--- src/rtl/mips_mem_access_unit.sv ---
// Load/store unit between the MIPS execute stage and a word-organised data RAM.
// Handles big-endian byte swapping, sub-word loads, LWL/LWR merging and RMW sub-word stores.
//
// state    | meaning
// ---------+--------------------------------------------------------------
// S_IDLE   | req_ready high, waiting for req_valid
// S_ACCESS | RAM read (loads, SB/SH) or RAM write (SW)
// S_RMW_WR | write back the merged word of an SB/SH
// S_RESP   | resp_valid pulse, then back to S_IDLE
module mips_mem_access_unit #(
  parameter int ADDR_W = 32,
  parameter bit RMW_EN = 1'b1
) (
  input  logic              clk,
  input  logic              reset_n,
  input  logic              req_valid,
  output logic              req_ready,
  input  logic [3:0]        req_op,
  input  logic [ADDR_W-1:0] req_addr,
  input  logic [31:0]       req_wdata,
  input  logic [31:0]       req_rt,
  output logic              resp_valid,
  output logic [31:0]       resp_rdata,
  output logic              resp_err,
  output logic [ADDR_W-1:0] data_address,
  output logic              data_read,
  output logic              data_write,
  output logic [31:0]       data_writedata,
  input  logic [31:0]       data_readdata
);

  typedef enum logic [1:0] {
    S_IDLE   = 2'd0,
    S_ACCESS = 2'd1,
    S_RMW_WR = 2'd2,
    S_RESP   = 2'd3
  } state_t;

  localparam logic [3:0] OP_LB  = 4'd0;
  localparam logic [3:0] OP_LBU = 4'd1;
  localparam logic [3:0] OP_LH  = 4'd2;
  localparam logic [3:0] OP_LHU = 4'd3;
  localparam logic [3:0] OP_LW  = 4'd4;
  localparam logic [3:0] OP_LWL = 4'd5;
  localparam logic [3:0] OP_LWR = 4'd6;
  localparam logic [3:0] OP_SB  = 4'd8;
  localparam logic [3:0] OP_SH  = 4'd9;
  localparam logic [3:0] OP_SW  = 4'd10;

  function automatic logic [31:0] swap32(input logic [31:0] x);
    return {x[7:0], x[15:8], x[23:16], x[31:24]};
  endfunction

  state_t              r_state;
  state_t              w_next_state;
  logic [3:0]          r_op;
  logic [ADDR_W-1:0]   r_addr;
  logic [31:0]         r_wdata;
  logic [31:0]         r_rt;
  logic [31:0]         r_merge;
  logic [31:0]         r_resp_rdata;
  logic                r_resp_err;

  logic                w_req_err;
  logic                w_accept;
  logic                w_is_load;
  logic                w_is_sub_store;
  logic [1:0]          w_k;
  logic [4:0]          w_sh_k;
  logic [4:0]          w_sh_inv;
  logic [4:0]          w_sh_half;
  logic [31:0]         w_mem_core;
  logic [7:0]          w_byte;
  logic [15:0]         w_half;
  logic [31:0]         w_load_result;
  logic [31:0]         w_merge;

  // Error requests never enter S_ACCESS, so no RAM strobe is raised for them.
  always_comb begin
    w_req_err = 1'b0;
    case (req_op)
      OP_LB, OP_LBU, OP_LWL, OP_LWR: w_req_err = 1'b0;
      OP_LH, OP_LHU:                 w_req_err = req_addr[0];
      OP_LW, OP_SW:                  w_req_err = |req_addr[1:0];
      OP_SB:                         w_req_err = !RMW_EN;
      OP_SH:                         w_req_err = req_addr[0] || !RMW_EN;
      default:                       w_req_err = 1'b1;
    endcase
  end

  assign w_accept       = (r_state == S_IDLE) && req_valid;
  assign w_is_load      = !r_op[3];
  assign w_is_sub_store = (r_op == OP_SB) || (r_op == OP_SH);

  // Byte at offset k sits at bit 31-8k of the core-order word.
  assign w_mem_core = swap32(data_readdata);
  assign w_k        = r_addr[1:0];
  assign w_sh_k     = {w_k, 3'b000};
  assign w_sh_inv   = {~w_k, 3'b000};
  assign w_sh_half  = {~w_k[1], 4'b0000};
  assign w_byte     = 8'(w_mem_core >> w_sh_inv);
  assign w_half     = 16'(w_mem_core >> w_sh_half);

  always_comb begin
    w_load_result = 32'h0;
    case (r_op)
      OP_LB:   w_load_result = {{24{w_byte[7]}}, w_byte};
      OP_LBU:  w_load_result = {24'h0, w_byte};
      OP_LH:   w_load_result = {{16{w_half[15]}}, w_half};
      OP_LHU:  w_load_result = {16'h0, w_half};
      OP_LW:   w_load_result = w_mem_core;
      OP_LWL:  w_load_result = (w_mem_core << w_sh_k)
                             | (r_rt & ~(32'hFFFF_FFFF << w_sh_k));
      OP_LWR:  w_load_result = (w_mem_core >> w_sh_inv)
                             | (r_rt & ~(32'hFFFF_FFFF >> w_sh_inv));
      default: w_load_result = 32'h0;
    endcase
  end

  always_comb begin
    w_merge = w_mem_core;
    if (r_op == OP_SB) begin
      w_merge = (w_mem_core & ~(32'h0000_00FF << w_sh_inv))
              | ({24'h0, r_wdata[7:0]} << w_sh_inv);
    end else if (r_op == OP_SH) begin
      w_merge = (w_mem_core & ~(32'h0000_FFFF << w_sh_half))
              | ({16'h0, r_wdata[15:0]} << w_sh_half);
    end
  end

  always_ff @(posedge clk or negedge reset_n) begin
    if (!reset_n) begin
      r_state <= S_IDLE;
    end else begin
      r_state <= w_next_state;
    end
  end

  // Strobes are decoded from state so reset kills an in-flight write at once.
  always_comb begin
    w_next_state = r_state;
    req_ready    = 1'b0;
    resp_valid   = 1'b0;
    data_read    = 1'b0;
    data_write   = 1'b0;
    case (r_state)
      S_IDLE: begin
        req_ready = 1'b1;
        if (req_valid) begin
          w_next_state = w_req_err ? S_RESP : S_ACCESS;
        end
      end
      S_ACCESS: begin
        if (r_op == OP_SW) begin
          data_write   = 1'b1;
          w_next_state = S_RESP;
        end else if (w_is_sub_store) begin
          data_read    = 1'b1;
          w_next_state = S_RMW_WR;
        end else begin
          data_read    = 1'b1;
          w_next_state = S_RESP;
        end
      end
      S_RMW_WR: begin
        data_write   = 1'b1;
        w_next_state = S_RESP;
      end
      S_RESP: begin
        resp_valid   = 1'b1;
        w_next_state = S_IDLE;
      end
      default: w_next_state = S_IDLE;
    endcase
  end

  always_ff @(posedge clk or negedge reset_n) begin
    if (!reset_n) begin
      r_op         <= 4'h0;
      r_addr       <= '0;
      r_wdata      <= 32'h0;
      r_rt         <= 32'h0;
      r_merge      <= 32'h0;
      r_resp_rdata <= 32'h0;
      r_resp_err   <= 1'b0;
    end else begin
      if (w_accept) begin
        r_op    <= req_op;
        r_addr  <= req_addr;
        r_wdata <= req_wdata;
        r_rt    <= req_rt;
        if (w_req_err) begin
          r_resp_err   <= 1'b1;
          r_resp_rdata <= 32'h0;
        end
      end
      if (r_state == S_ACCESS) begin
        r_resp_err   <= 1'b0;
        r_resp_rdata <= w_is_load ? w_load_result : 32'h0;
        r_merge      <= w_merge;
      end
    end
  end

  assign resp_rdata     = r_resp_rdata;
  assign resp_err       = r_resp_err;
  assign data_address   = {r_addr[ADDR_W-1:2], 2'b00};
  assign data_writedata = swap32((r_state == S_RMW_WR) ? r_merge : r_wdata);

endmodule

--- config.mk ---
export PLATFORM = ihp-sg13g2
export DESIGN_NAME = mips_mem_access_unit
export DESIGN_NICKNAME = d
export VERILOG_FILES = /design/src/rtl/mips_mem_access_unit.sv
export SDC_FILE = /design/constraint.sdc
export NUM_CORES = 1
export LEC_CHECK = 0
export BUFFER_PORTS_ARGS = -buffer_cell sg13g2_buf_2
export CAP_MARGIN = 25
export CORE_AREA = 25 25 230 182
export CTS_BUF_LIST = sg13g2_buf_4
export DETAILED_ROUTE_END_ITERATION = 10
export DIE_AREA = 0 0 255 207
export MAX_ROUTING_LAYER = Metal4
export PLACE_DENSITY = 0.81
export SKIP_LAST_GASP = 1
export SLEW_MARGIN = 0
export SYNTH_ARGS = -nofsm -noshare
export SYNTH_HDL_FRONTEND = slang
export SYNTH_SLANG_ARGS = --single-unit
--- constraint.sdc ---
create_clock -name clk -period 1.7 [get_ports clk]
set_clock_uncertainty 0.05 [all_clocks]
set_input_delay 0.085 -clock clk [delete_from_list [all_inputs] [get_ports clk]]
set_output_delay 0.085 -clock clk [all_outputs]
set_load 0.05 [all_outputs]
**Yosys cells after proc, flatten, opt, wreduce, memory -nomap -nowiden**

Index checks and enable logic that the tools add are counted.

- Shift-type cells: 9
- Bitwise gates (word level): 14
- Eq/ne operators: 22
- Reduce and logical (&&, ||, !) cells: 12
- Mux-type cells: 23

Operators by type and width:

| cell | number |
|---|---|
| $mux 32 | 7 |
| $pmux 32 s7 | 1 |
| $and 32x32->32 | 4 |
| $not 32->32 | 4 |
| $or 32x32->32 | 4 |
| $shl 16x5->32 | 1 |
| $shl 16x5->32 const A | 1 |
| $shl 32x5->32 | 1 |
| $shl 32x5->32 const A | 1 |
| $shl 8x5->32 | 1 |
| $shl 8x5->32 const A | 1 |
| $shr 32x5->16 | 1 |
| $shr 32x5->32 | 1 |
| $shr 32x5->32 const A | 1 |
| $eq 4x3->1 const B | 6 |
| $eq 4x4->1 const B | 6 |
| $eq 4x2->1 const B | 4 |
| $mux 1 | 10 |
| $eq 4x1->1 const B | 2 |
| $logic_not 4->1 | 2 |
| $pmux 2 s4 | 1 |
| $reduce_or 5->1 | 1 |
| $eq 2x2->1 const B | 2 |
| $mux 2 | 2 |
| other kinds (13) | 15 |

- Output and inout bits: 101
- Register bits: 167
- Logic and storage cells: 88
- Bits of input ports: 135

**Depth between registers and ports, before layout**

Gate-level depths: netlist of the first run.

- Depth after elaboration: 8
- Mapped depth: 9

**Worst setup path before layout of the first run**

No wires, ideal clock.

- Kind: register to register
- Start point: register r_state[1]
- End point: register r_addr[0]
- Arrival time: 1.218 ns
- Required time: 1.529 ns
- Slack: 0.312 ns
- Cell stages (with the launch flop): 7
- Buffers on the path: 3
- Cell sequence: dfrbpq_1 > buf_1 > nor2_1 > nand2_1 > buf_2 > buf_1 > mux2_1

- Cells in the longest elaborated chain, start to end: 2

Ends and longest elaborated chain:

| what | line | RTL |
|---|---|---|
| start, declared | 54 | `state_t r_state;` |
| start signal, assigned | 135 | `r_state <= w_next_state;` |
| $logic_not 2->1 | 91 | `assign w_accept = (r_state == S_IDLE) && req_valid;` |
| $logic_and 1x1->1 | 91 |  |
| end signal, assigned | 189 | `r_addr <= req_addr;` |
| end, declared | 57 | `logic [ADDR_W-1:0] r_addr;` |

Every way passes these cells.
A chain may end at the register's enable or synchronous reset.

**Final worst setup path of the first run**

- Start point: register r_state[0]
- End point: output data_writedata[28]

- Cells in the longest elaborated chain, start to end: 2

Ends and longest elaborated chain:

| what | line | RTL |
|---|---|---|
| $eq 2x2->1 | 208 | `assign data_writedata = swap32((r_state == S_RMW_WR) ? r_merge : r_wdata);` |
| $mux 32 | 208 |  |
| end, declared | 28 | `output logic [31:0] data_writedata,` |

Every way passes these cells.

==> results of run 1 <==
## logic make-up (layout without fill, tap and decap cells)
kind of cell / Yosys count / in the layout / synth area share [%]
multiplexers: 213 / 213 / 22.9
flip-flops: 167 / 167 / 47.9
other: 1 / 2 / 0.0425
buffers and inverters: 158 / 601 / 7.19
AO/OA/AOI/OAI: 145 / 145 / 8.71
AND/OR/NAND/NOR: 237 / 237 / 13.3
## sequential cells by signal (all words and copies together), names as in the netlist
name        cells
r_addr         32
r_merge        32
r_rt           32
r_wdata        32
resp_rdata     32
r_op            4
r_state         2
resp_err        1
## worst min-delay path by stage
| stage | end | slack [ns] | cells past startpoint |
|---|---|---|---|
| final | r_merge[7]$_DFFE_PN0P_ | 0.03 | 3 |
| after floorplan | r_addr[0]$_DFFE_PN0P_ | 0.13 | 0 |
| after CTS | resp_rdata[7]$_DFFE_PN0P_ | 0.003 | 3 |
| after global routing | r_merge[7]$_DFFE_PN0P_ | 0.004 | 3 |
| after global placement | r_merge[9]$_DFFE_PN0P_ | 0.22 | 2 |
| after detailed placement | r_merge[13]$_DFFE_PN0P_ | 0.23 | 2 |
## power by group through the flow
stage	Combinational, mW	Clock (mW)	Sequential [mW]
after floorplan	6.08	0	8.79
after global placement	8.29	0	8.83
final	8.80	2.08	8.87
after detailed placement	8.42	0	8.88
after global routing	9.31	2.26	9.02
after CTS	8.66	2.07	8.82
## Yosys cell counts, drive strengths merged
| master | n |
|---|---|
| nand2b | 16 |
| nor2 | 13 |
| and3 | 3 |
| dfrbpq | 167 |
| inv | 45 |
| mux2 | 211 |
| o21ai | 69 |
| nand3b | 9 |
| and4 | 1 |
| nand4 | 32 |
| nor2b | 8 |
| or4 | 7 |
| and2 | 13 |
| or2 | 3 |
| nor4 | 4 |
| mux4 | 2 |
| nand3 | 89 |
| a221oi | 25 |
| nand2 | 38 |
| a21oi | 31 |
| a21o | 1 |
| nor3 | 1 |
| a22oi | 19 |
| tielo | 1 |
| buf | 113 |
## per-layer routing
metal	routed length, um	up-vias	track usage [%]
Metal5	0	-	-
Metal4	2750	0	0.334
Metal3	23400	468	20.6
Metal2	23200	4179	28.6
Metal1	-	4297	-
## what timing repair did
| action | CTS | global route |
|---|---|---|
| endpoints found under the setup margin | 9 | 15 |
| setup buffers | 2 | 0 |
| endpoints found under the hold margin | 145 | 0 |
| resized for setup | 1 | 5 |
| hold buffers | 131 | 0 |
## worst max-delay path: cells and delay by family (launching register included)
family,cells,cell delay (ns)
AND/OR/NAND/NOR,1,0.09
buffers and inverters,4,0.53
multiplexers,1,0.18
flip-flops,1,0.23
## layout make-up
cell class,instances,share of cell area (%)
clock inverter,7,0.171
inverter,45,1.10
clock buffer,49,3.20
multi-input combinational,595,34.5
tie,2,0.0652
timing repair buffer,500,24.2
sequential,167,36.8
## through the flow
step	setup slack, ns	hold slack, ns	utilization (%)
after global routing	0.00916	0.00419	70.2
after floorplan	0.312	0.132	-
after detailed placement	0.231	0.226	61.0
after global placement	0.240	0.221	61.0
after CTS	0.0374	0.00335	70.1
final	0.126	0.0288	70.2
==> flow_summary.ini, run 1 <==
[clock_tree]
clockBufferDepth = 3
cts.reportedPaths.clkPinSlew_ns = 0.05
htree_levels = 5
cts_made_buffers = 49
clock_latency_ns = 0.41
cts.sinks = 167
cts_root_buf = buf_4
cts_tree = built

[detailed_routing]
vias_per_cell = 6.55
wl_per_cell_um = 36.1
drt-total-wl_mm = 49.3
first_pass_iters = 5
vias = 8944
drtIter0Drc = 809
postRouteAntennaNets = 0
route.detailed.drc = 0

[floorplan]
die_h_um = 207
core_um2 = 31700
rows = 41
taps = 0
io_pins = 236
die_area_um2 = 52800
die_w_um = 255
initial_core_util_pct = 53.9

[power]
vdd_drop_max_v = 0.0174
p_sw_share_pct = 36.4
leakage_nw = 787
power_frac_comb_pct = 44.6
power.density_cell_area_nw_per_um2 = 888
fin_total_pwr_mw = 19.8
pwr-share-seq_pct = 44.9
power_frac_clock_pct = 10.6
p_switching_mw = 7.18
power.internal_mw = 12.6

[global_routing]
antenna_found_initial = 0
track_usage_pct = 16.9
grt_pass1_vias = 9123
grt_pass1_wl_mm = 71.7
grt_max_degree = 17
overflow = 0

[worst_setup_path]
slowest_delay_ns = 0.23
r2r-end = resp_rdata[10]$_DFFE_PN0P_
worstSetupStartpoint = r_state[0]$_DFFE_PN0P_
cp-start-kind = flop
r2r_slack_ns = 0.17
critical_path_required_ns = 1.56
cp_data_arrival_time_ns = 1.44
cp_slowest_cell = dfrbpq_2
r2r_start = r_addr[1]$_DFFE_PN0P_
crit_end = data_writedata[28]
end_kind = output port
timing_worst_setup_path_type = reg -> out
cp_common_cell = buf_4
r2r_cells = 6
crit_chain = nand2b_1, buf_4, buf_4, buf_4, mux2_1, buf_2
crit_fanout = 8

[final_layout]
n_fill_cell = 1344
final_common_cell = buf_2
antennaDiodeCount = 0
layoutNonFillerInstCount = 1365
drive_gt1_share_pct = 23.2
layout_common_cells = 245 x buf_2, 211 x mux2_1, 166 x dfrbpq_1
fin_area_um2 = 22300
area.growth.synth_to_final_pct = 30.2
multi_input_area_um2 = 7680
nets = 1495
seqCellArea_um2 = 8180

[yosys]
syn_area_um2 = 17100
synth_top_area_cell = dfrbpq_1
yosys-top-cells-area = dfrbpq_1 48%, mux2_1 22%, nand3_1 4.7%, o21ai_1 3.7%, buf_1 3.6%
synth_warnings = 1
ys_types = 31
synth_seq_cells = 167
synth_top_area_share_pct = 47.9
ys_seq_area_share_pct = 47.9
syn_avg_cell_area_um2 = 18.6
synthesis.instances = 921

[status]
status = finished, violations left
violations = max-fanout violations

[placement]
gp_congestion = 0.761
numPortBuffers = 233
placed_area_um2 = 19300
hpwl_mm = 36.8
placedCellCount = 1176

[timing]
finalCriticalPeriod_ns = 1.57
max_slew.worst_pin.slew_ns = 0.469
fin_crit_sh_pct = 92.6
rsz0062_at_grt = false
fanout_violations = 1
final_max_slew_viol_count = 0
relSlewSlack_pct = 81.3
fin_tns_setup_ns = 0
fmax_mhz = 635
setup_viol = 0
hold_viol = 0

[min_path]
hold_class = in -> reg
hold_path.startpoint = data_readdata[31]

[run]
drv_cap = 0
Note: power is estimated with default switching activity, not from simulation.
==> inputs of run 2 (changes only) <==
--- a/config.mk
+++ b/config.mk
@@ -13,6 +13,7 @@
 export DIE_AREA = 0 0 255 207
 export MAX_ROUTING_LAYER = Metal4
 export PLACE_DENSITY = 0.81
+export REMOVE_ABC_BUFFERS = 1
 export SKIP_LAST_GASP = 1
 export SLEW_MARGIN = 0
 export SYNTH_ARGS = -nofsm -noshare
==> flow_summary.ini, run 2 (synthesis gave the netlist of run 1 again) <==
[detailed_routing]
postRouteAntennaNets = 0
route.detailed.drc = 0
drtIter0Drc = 600
wl_per_cell_um = 35.4
drt-total-wl_mm = 48.9
vias_per_cell = 6.58
vias = 9086
first_pass_iters = 5

[clock_tree]
htree_levels = 5
cts_made_buffers = 49
clockBufferDepth = 3
cts_root_buf = buf_4
clock_latency_ns = 0.41
cts.reportedPaths.clkPinSlew_ns = 0.04
cts.sinks = 167
cts_tree = built

[floorplan]
taps = 0
die_w_um = 255
io_pins = 236
rows = 41
initial_core_util_pct = 53.9
die_area_um2 = 52800
core_um2 = 31700
die_h_um = 207

[power]
fin_total_pwr_mw = 19.9
power.density_cell_area_nw_per_um2 = 887
vdd_drop_max_v = 0.0195
leakage_nw = 776

[worst_setup_path]
crit_fanout = 8
r2r_cells = 6
r2r_slack_ns = 0.14
slowest_delay_ns = 0.21
end_kind = output port
crit_family = buffers and inverters
crit_chain = buf_2, nand2b_1, buf_4, buf_4, mux2_1, buf_2
cp_slowest_cell = dfrbpq_1
crit_cells = 6
cp_num_buf_inv = 4
r2r_start = r_addr[0]$_DFFE_PN0P_
r2r-end = resp_rdata[1]$_DFFE_PN0P_
cp-start-kind = flop
cp_data_arrival_time_ns = 1.45
timing_worst_setup_path_type = reg -> out
critical_path_required_ns = 1.56

[timing]
fin_hold_ws_ns = 0.189
fanout_violations = 1
setup_slack_ns = 0.115
finalCriticalPeriod_ns = 1.59
setup_viol = 0
rsz0062_at_grt = false
max_slew.worst_pin.slew_ns = 0.352
relSlewSlack_pct = 86.0
fmax_mhz = 631
hold_viol = 0
final_max_slew_viol_count = 0
fin_crit_sh_pct = 93.2

[global_routing]
grt_max_degree = 17
overflow = 0
grt_pass1_wl_mm = 71.9
antenna_found_initial = 0
track_usage_pct = 16.7
grt_pass1_vias = 9318

[final_layout]
drive_gt1_share_pct = 23.0
nets = 1511
n_fill_cell = 1363
area.growth.synth_to_final_pct = 31.0
fin_area_um2 = 22400
antennaDiodeCount = 0
layout_common_cells = 242 x buf_2, 211 x mux2_1, 167 x dfrbpq_1
fin_util_pct = 70.6
final_common_cell = buf_2

[placement]
numPortBuffers = 233
hpwl_mm = 37.0
gp_congestion = 0.731
placed_area_um2 = 19400
place_ws_ns = 0.209

[min_path]
hold_path.startpoint = req_addr[24]
hold_class = in -> reg
hold_depth = 3
hold-path-endpoint = r_addr[24]$_DFFE_PN0P_

[status]
violations = max-fanout violations
status = finished, violations left

[run]
drv_cap = 0
run 2: cell count changes in the layout (fill, tap and decap cells not counted):
cell | before | now
buf_8 | 5 | 2
dfrbpq_1 | 166 | 167
buf_2 | 245 | 242
dfrbpq_2 | 1 | 0
buf_4 | 54 | 61
dlygate4sd3_1 | 131 | 134
buf_1 | 114 | 126
run 2: report_power, final:
part / internal, mW / switching [mW]
Combinational: 3.69 / 5.31
Clock: 1.07 / 0.999
Sequential: 7.88 / 0.912
run 2: metrics by stage:
stage / setup TNS [ns] / instances
after global routing: 0 / 1381
after detailed placement: 0 / 1188
after global placement: 0 / 1188
after CTS: 0 / 1378
final: 0 / 1381
after floorplan: -211.27 / 809
run 2: routing by layer:
metal / up-vias / wire length (um) / track usage (%)
Metal1: 4343 / - / -
Metal2: 4305 / 23600 / 28.8
Metal3: 438 / 22600 / 20.0
Metal4: 0 / 2690 / 0.234
Metal5: - / 0 / -
run 2: worst min-delay path, stage by stage:
cell and delay, ns:
dlygate4sd3_1 0.34, buf_2 0.07, mux2_1 0.08
run 2: final cells by class:
type | count | area, um^2 | area share [%]
clock buffer | 49 | 711 | 3.18
clock inverter | 7 | 38.1 | 0.170
inverter | 45 | 245 | 1.09
tie | 2 | 14.5 | 0.0648
sequential | 167 | 8180 | 36.5
multi-input combinational | 595 | 7680 | 34.3
timing repair buffer | 516 | 5520 | 24.7
run 2: worst max path at each step:
| stage | startpoint | endpoint | slack, ns |
|---|---|---|---|
| after floorplan | r_state[0]$_DFFE_PN0P_ | r_addr[0]$_DFFE_PN0P_ | -1.91 |
| after CTS | r_state[1]$_DFFE_PN0P_ | data_writedata[17] | 0.003 |
| after global placement | r_state[1]$_DFFE_PN0P_ | r_wdata[4]$_DFFE_PN0P_ | 0.25 |
| after global routing | r_state[1]$_DFFE_PN0P_ | data_writedata[17] | 0.005 |
| final | r_state[1]$_DFFE_PN0P_ | data_writedata[28] | 0.11 |
| after detailed placement | r_addr[0]$_DFFE_PN0P_ | resp_rdata[14]$_DFFE_PN0P_ | 0.21 |
run 2: what timing repair did:
action                                  CTS  global route
hold buffers                            134             0
resized for setup                         3            16
endpoints found under the setup margin    9            31
hold endpoints to repair                152             0
setup buffers                             0             3
pin swaps                                 0             0
gates cloned                              0             0
==> inputs of run 3 (changes only) <==
--- a/config.mk
+++ b/config.mk
@@ -5,14 +5,15 @@
 export SDC_FILE = /design/constraint.sdc
 export NUM_CORES = 1
 export LEC_CHECK = 0
+export ABC_AREA = 1
 export BUFFER_PORTS_ARGS = -buffer_cell sg13g2_buf_2
 export CAP_MARGIN = 25
-export CORE_AREA = 25 25 230 182
+export CORE_AREA = 25 25 239 189
 export CTS_BUF_LIST = sg13g2_buf_4
 export DETAILED_ROUTE_END_ITERATION = 10
-export DIE_AREA = 0 0 255 207
+export DIE_AREA = 0 0 264 214
 export MAX_ROUTING_LAYER = Metal4
-export PLACE_DENSITY = 0.81
+export PLACE_DENSITY = 0.8
 export REMOVE_ABC_BUFFERS = 1
 export SKIP_LAST_GASP = 1
 export SLEW_MARGIN = 0
==> flow_summary.ini, run 3 <==
[final_layout]
multi_input_area_um2 = 8710
nets = 1966
seqCellArea_um2 = 8180
final_common_cell = nand2_1
antennaDiodeCount = 0
area.growth.synth_to_final_pct = 28.9
layoutNonFillerInstCount = 1836
n_fill_cell = 1704
drive_gt1_share_pct = 18.8
layout_common_cells = 379 x nand2_1, 254 x buf_2, 167 x dfrbpq_1

[floorplan]
initial_core_util_pct = 53.7
taps = 0
die_w_um = 264
die_h_um = 214
core_um2 = 34600
io_pins = 236
rows = 43
die_area_um2 = 56500

[worst_setup_path]
cp-start-kind = flop
r2r_cells = 11
crit_chain = buf_2, buf_1, nand2_1, nand3_1, nand2_2, nor2b_2, nor2_2, buf_1, nand3_1, nand2_1, nand2_1
cp_num_buf_inv = 3
r2r_slack_ns = 0.11
crit_cells = 11
crit_end = resp_rdata[16]$_DFFE_PN0P_
r2r-end = resp_rdata[16]$_DFFE_PN0P_
worstSetupStartpoint = r_addr[0]$_DFFE_PN0P_
crit_fanout = 8
slowest_delay_ns = 0.22
crit_family = simple AND/OR/NAND/NOR gates
r2r_start = r_addr[0]$_DFFE_PN0P_
timing_worst_setup_path_type = reg -> reg
cp_data_arrival_time_ns = 1.82
end_kind = flop
critical_path_required_ns = 1.93
cp_slowest_cell = dfrbpq_1
cp_common_cell = nand2_1

[global_routing]
track_usage_pct = 16.7
grt_pass1_wl_mm = 78.5
overflow = 0
grt_pass1_vias = 11148
grt_max_degree = 17
antenna_found_initial = 0

[timing]
rsz0062_at_grt = true
final_max_slew_viol_count = 0
fin_hold_ws_ns = 0.0752
fmax_mhz = 629
hold_viol = 0
max_slew.worst_pin.slew_ns = 0.482
fanout_violations = 1
setup_viol = 0
relSlewSlack_pct = 80.8
fin_crit_sh_pct = 93.5
finalCriticalPeriod_ns = 1.59
setup_slack_ns = 0.111

[power]
fin_total_pwr_mw = 19.9
vdd_drop_max_v = 0.0247
leakage_nw = 838
power.density_cell_area_nw_per_um2 = 828

[yosys]
synth_top_area_share_pct = 44.0
yosys-top-cells-area = dfrbpq_1 44%, nand2_1 15%, mux2_1 7.4%, nand3_1 6.5%, a21oi_1 5.7%
synth.most_common_cell = nand2_1
ys_seq_area_share_pct = 44.0
synthesis.instances = 1371
synth_top_area_cell = dfrbpq_1
synth_warnings = 1
ys.flop_type = dfrbpq_1
ys_types = 28
synth_seq_cells = 167
syn_area_um2 = 18600
syn_avg_cell_area_um2 = 13.6
yosys-top-cells-count = 380 x nand2_1, 167 x dfrbpq_1, 134 x nand3_1, 131 x nor2_1, 117 x a21oi_1

[detailed_routing]
vias_per_cell = 5.94
drt-total-wl_mm = 52.1
vias = 10902
route.detailed.drc = 0
wl_per_cell_um = 28.4
first_pass_iters = 5
drtIter0Drc = 591
postRouteAntennaNets = 0

[clock_tree]
cts_made_buffers = 49
clock_latency_ns = 0.40
clockBufferDepth = 3
cts.sinks = 167
cts_root_buf = buf_4
cts.reportedPaths.clkPinSlew_ns = 0.05
cts_tree = built
htree_levels = 5

[status]
violations = max-fanout violations
status = finished, violations left

[placement]
numPortBuffers = 233
hpwl_mm = 40.2
gp_congestion = 0.729
placedCellCount = 1646
place_ws_ns = 0.142

[run]
drv_cap = 0

[min_path]
hold_class = in -> reg
run 3: cell count changes after synthesis, moves of 24 or more:
cell | before | now
nor2_1 | 8 | 131
inv_1 | 45 | 90
mux2_1 | 211 | 76
a221oi_1 | 25 | 1
nand3_1 | 89 | 134
nand2_1 | 38 | 380
a21oi_1 | 31 | 117
nand4_1 | 32 | 0
run 3: report_power, final:
part	switching (mW)	internal, mW
clock network	0.995	1.07
registers	0.754	7.79
logic	6.02	3.23
run 3: how the worst min path moves through the flow:
| stage | slack (ns) | depth (start not counted) | endpoint | startpoint |
|---|---|---|---|---|
| 3_3_place_gp | 0.21 | 3 | r_rt[5]$_DFFE_PN0P_ | req_rt[5] |
| 5_1_grt | 0.06 | 5 | r_merge[30]$_DFFE_PN0P_ | data_readdata[6] |
| 4_1_cts | 0.05 | 5 | r_merge[30]$_DFFE_PN0P_ | data_readdata[6] |
| 3_5_place_dp | 0.21 | 3 | r_rt[2]$_DFFE_PN0P_ | req_rt[2] |
| 6_report | 0.08 | 7 | resp_rdata[14]$_DFFE_PN0P_ | data_readdata[6] |
| 2_1_floorplan | 0.13 | 0 | r_addr[0]$_DFFE_PN0P_ | reset_n |
run 3: logic make-up after synthesis:
family	share of synthesized area (%)
and+or+nand+nor	29.7
buffers and inverters	9.19
AOI/OAI and AO/OA	9.69
DFF	44.0
muxes	7.41
other	0.0390
run 3: stage by stage:
stage | area (um^2) | util [%] | setup TNS, ns
floorplan | 17500 | - | -308.09
global placement | 21000 | 60.6 | 0
detailed placement | 21000 | 60.6 | 0
CTS | 23900 | 69.1 | 0
global route | 24000 | 69.2 | -0.00656
finish | 24000 | 69.2 | 0
run 3: per-layer routing:
layer   up-vias  share of wire, %  track usage, %  routed length [um]
Metal1     5465                 -               -                   -
Metal4        0               5.5           0.543                2870
Metal5        -                 0               -                   0
Metal3      477                47            20.4               24600
Metal2     4960                47            28.0               24700
run 3: timing repair:
action                     4_1_cts  5_1_grt
setup endpoints to repair        6       25
resized for setup                2       15
hold buffers                   134        0
setup buffers                    0        0
hold endpoints to repair       147        0
run 3: cell type report:
| class | instances | share of cell area, % |
|---|---|---|
| timing repair buffer | 536 | 24.1 |
| multi-input combinational | 979 | 36.3 |
| sequential | 167 | 34.1 |
| clock inverter | 7 | 0.159 |
| clock buffer | 49 | 2.97 |
| tie | 2 | 0.0605 |
| inverter | 96 | 2.30 |
run 3: worst reg2reg max path: stages (launching register included):
cell      delay [ns]
dfrbpq_1        0.22
buf_2           0.15
buf_1           0.13
nand2_1         0.07
nand3_1         0.17
nand2_2         0.08
nor2b_2         0.06
nor2_2          0.08
buf_1           0.20
nand3_1         0.17
nand2_1         0.06
nand2_1         0.05
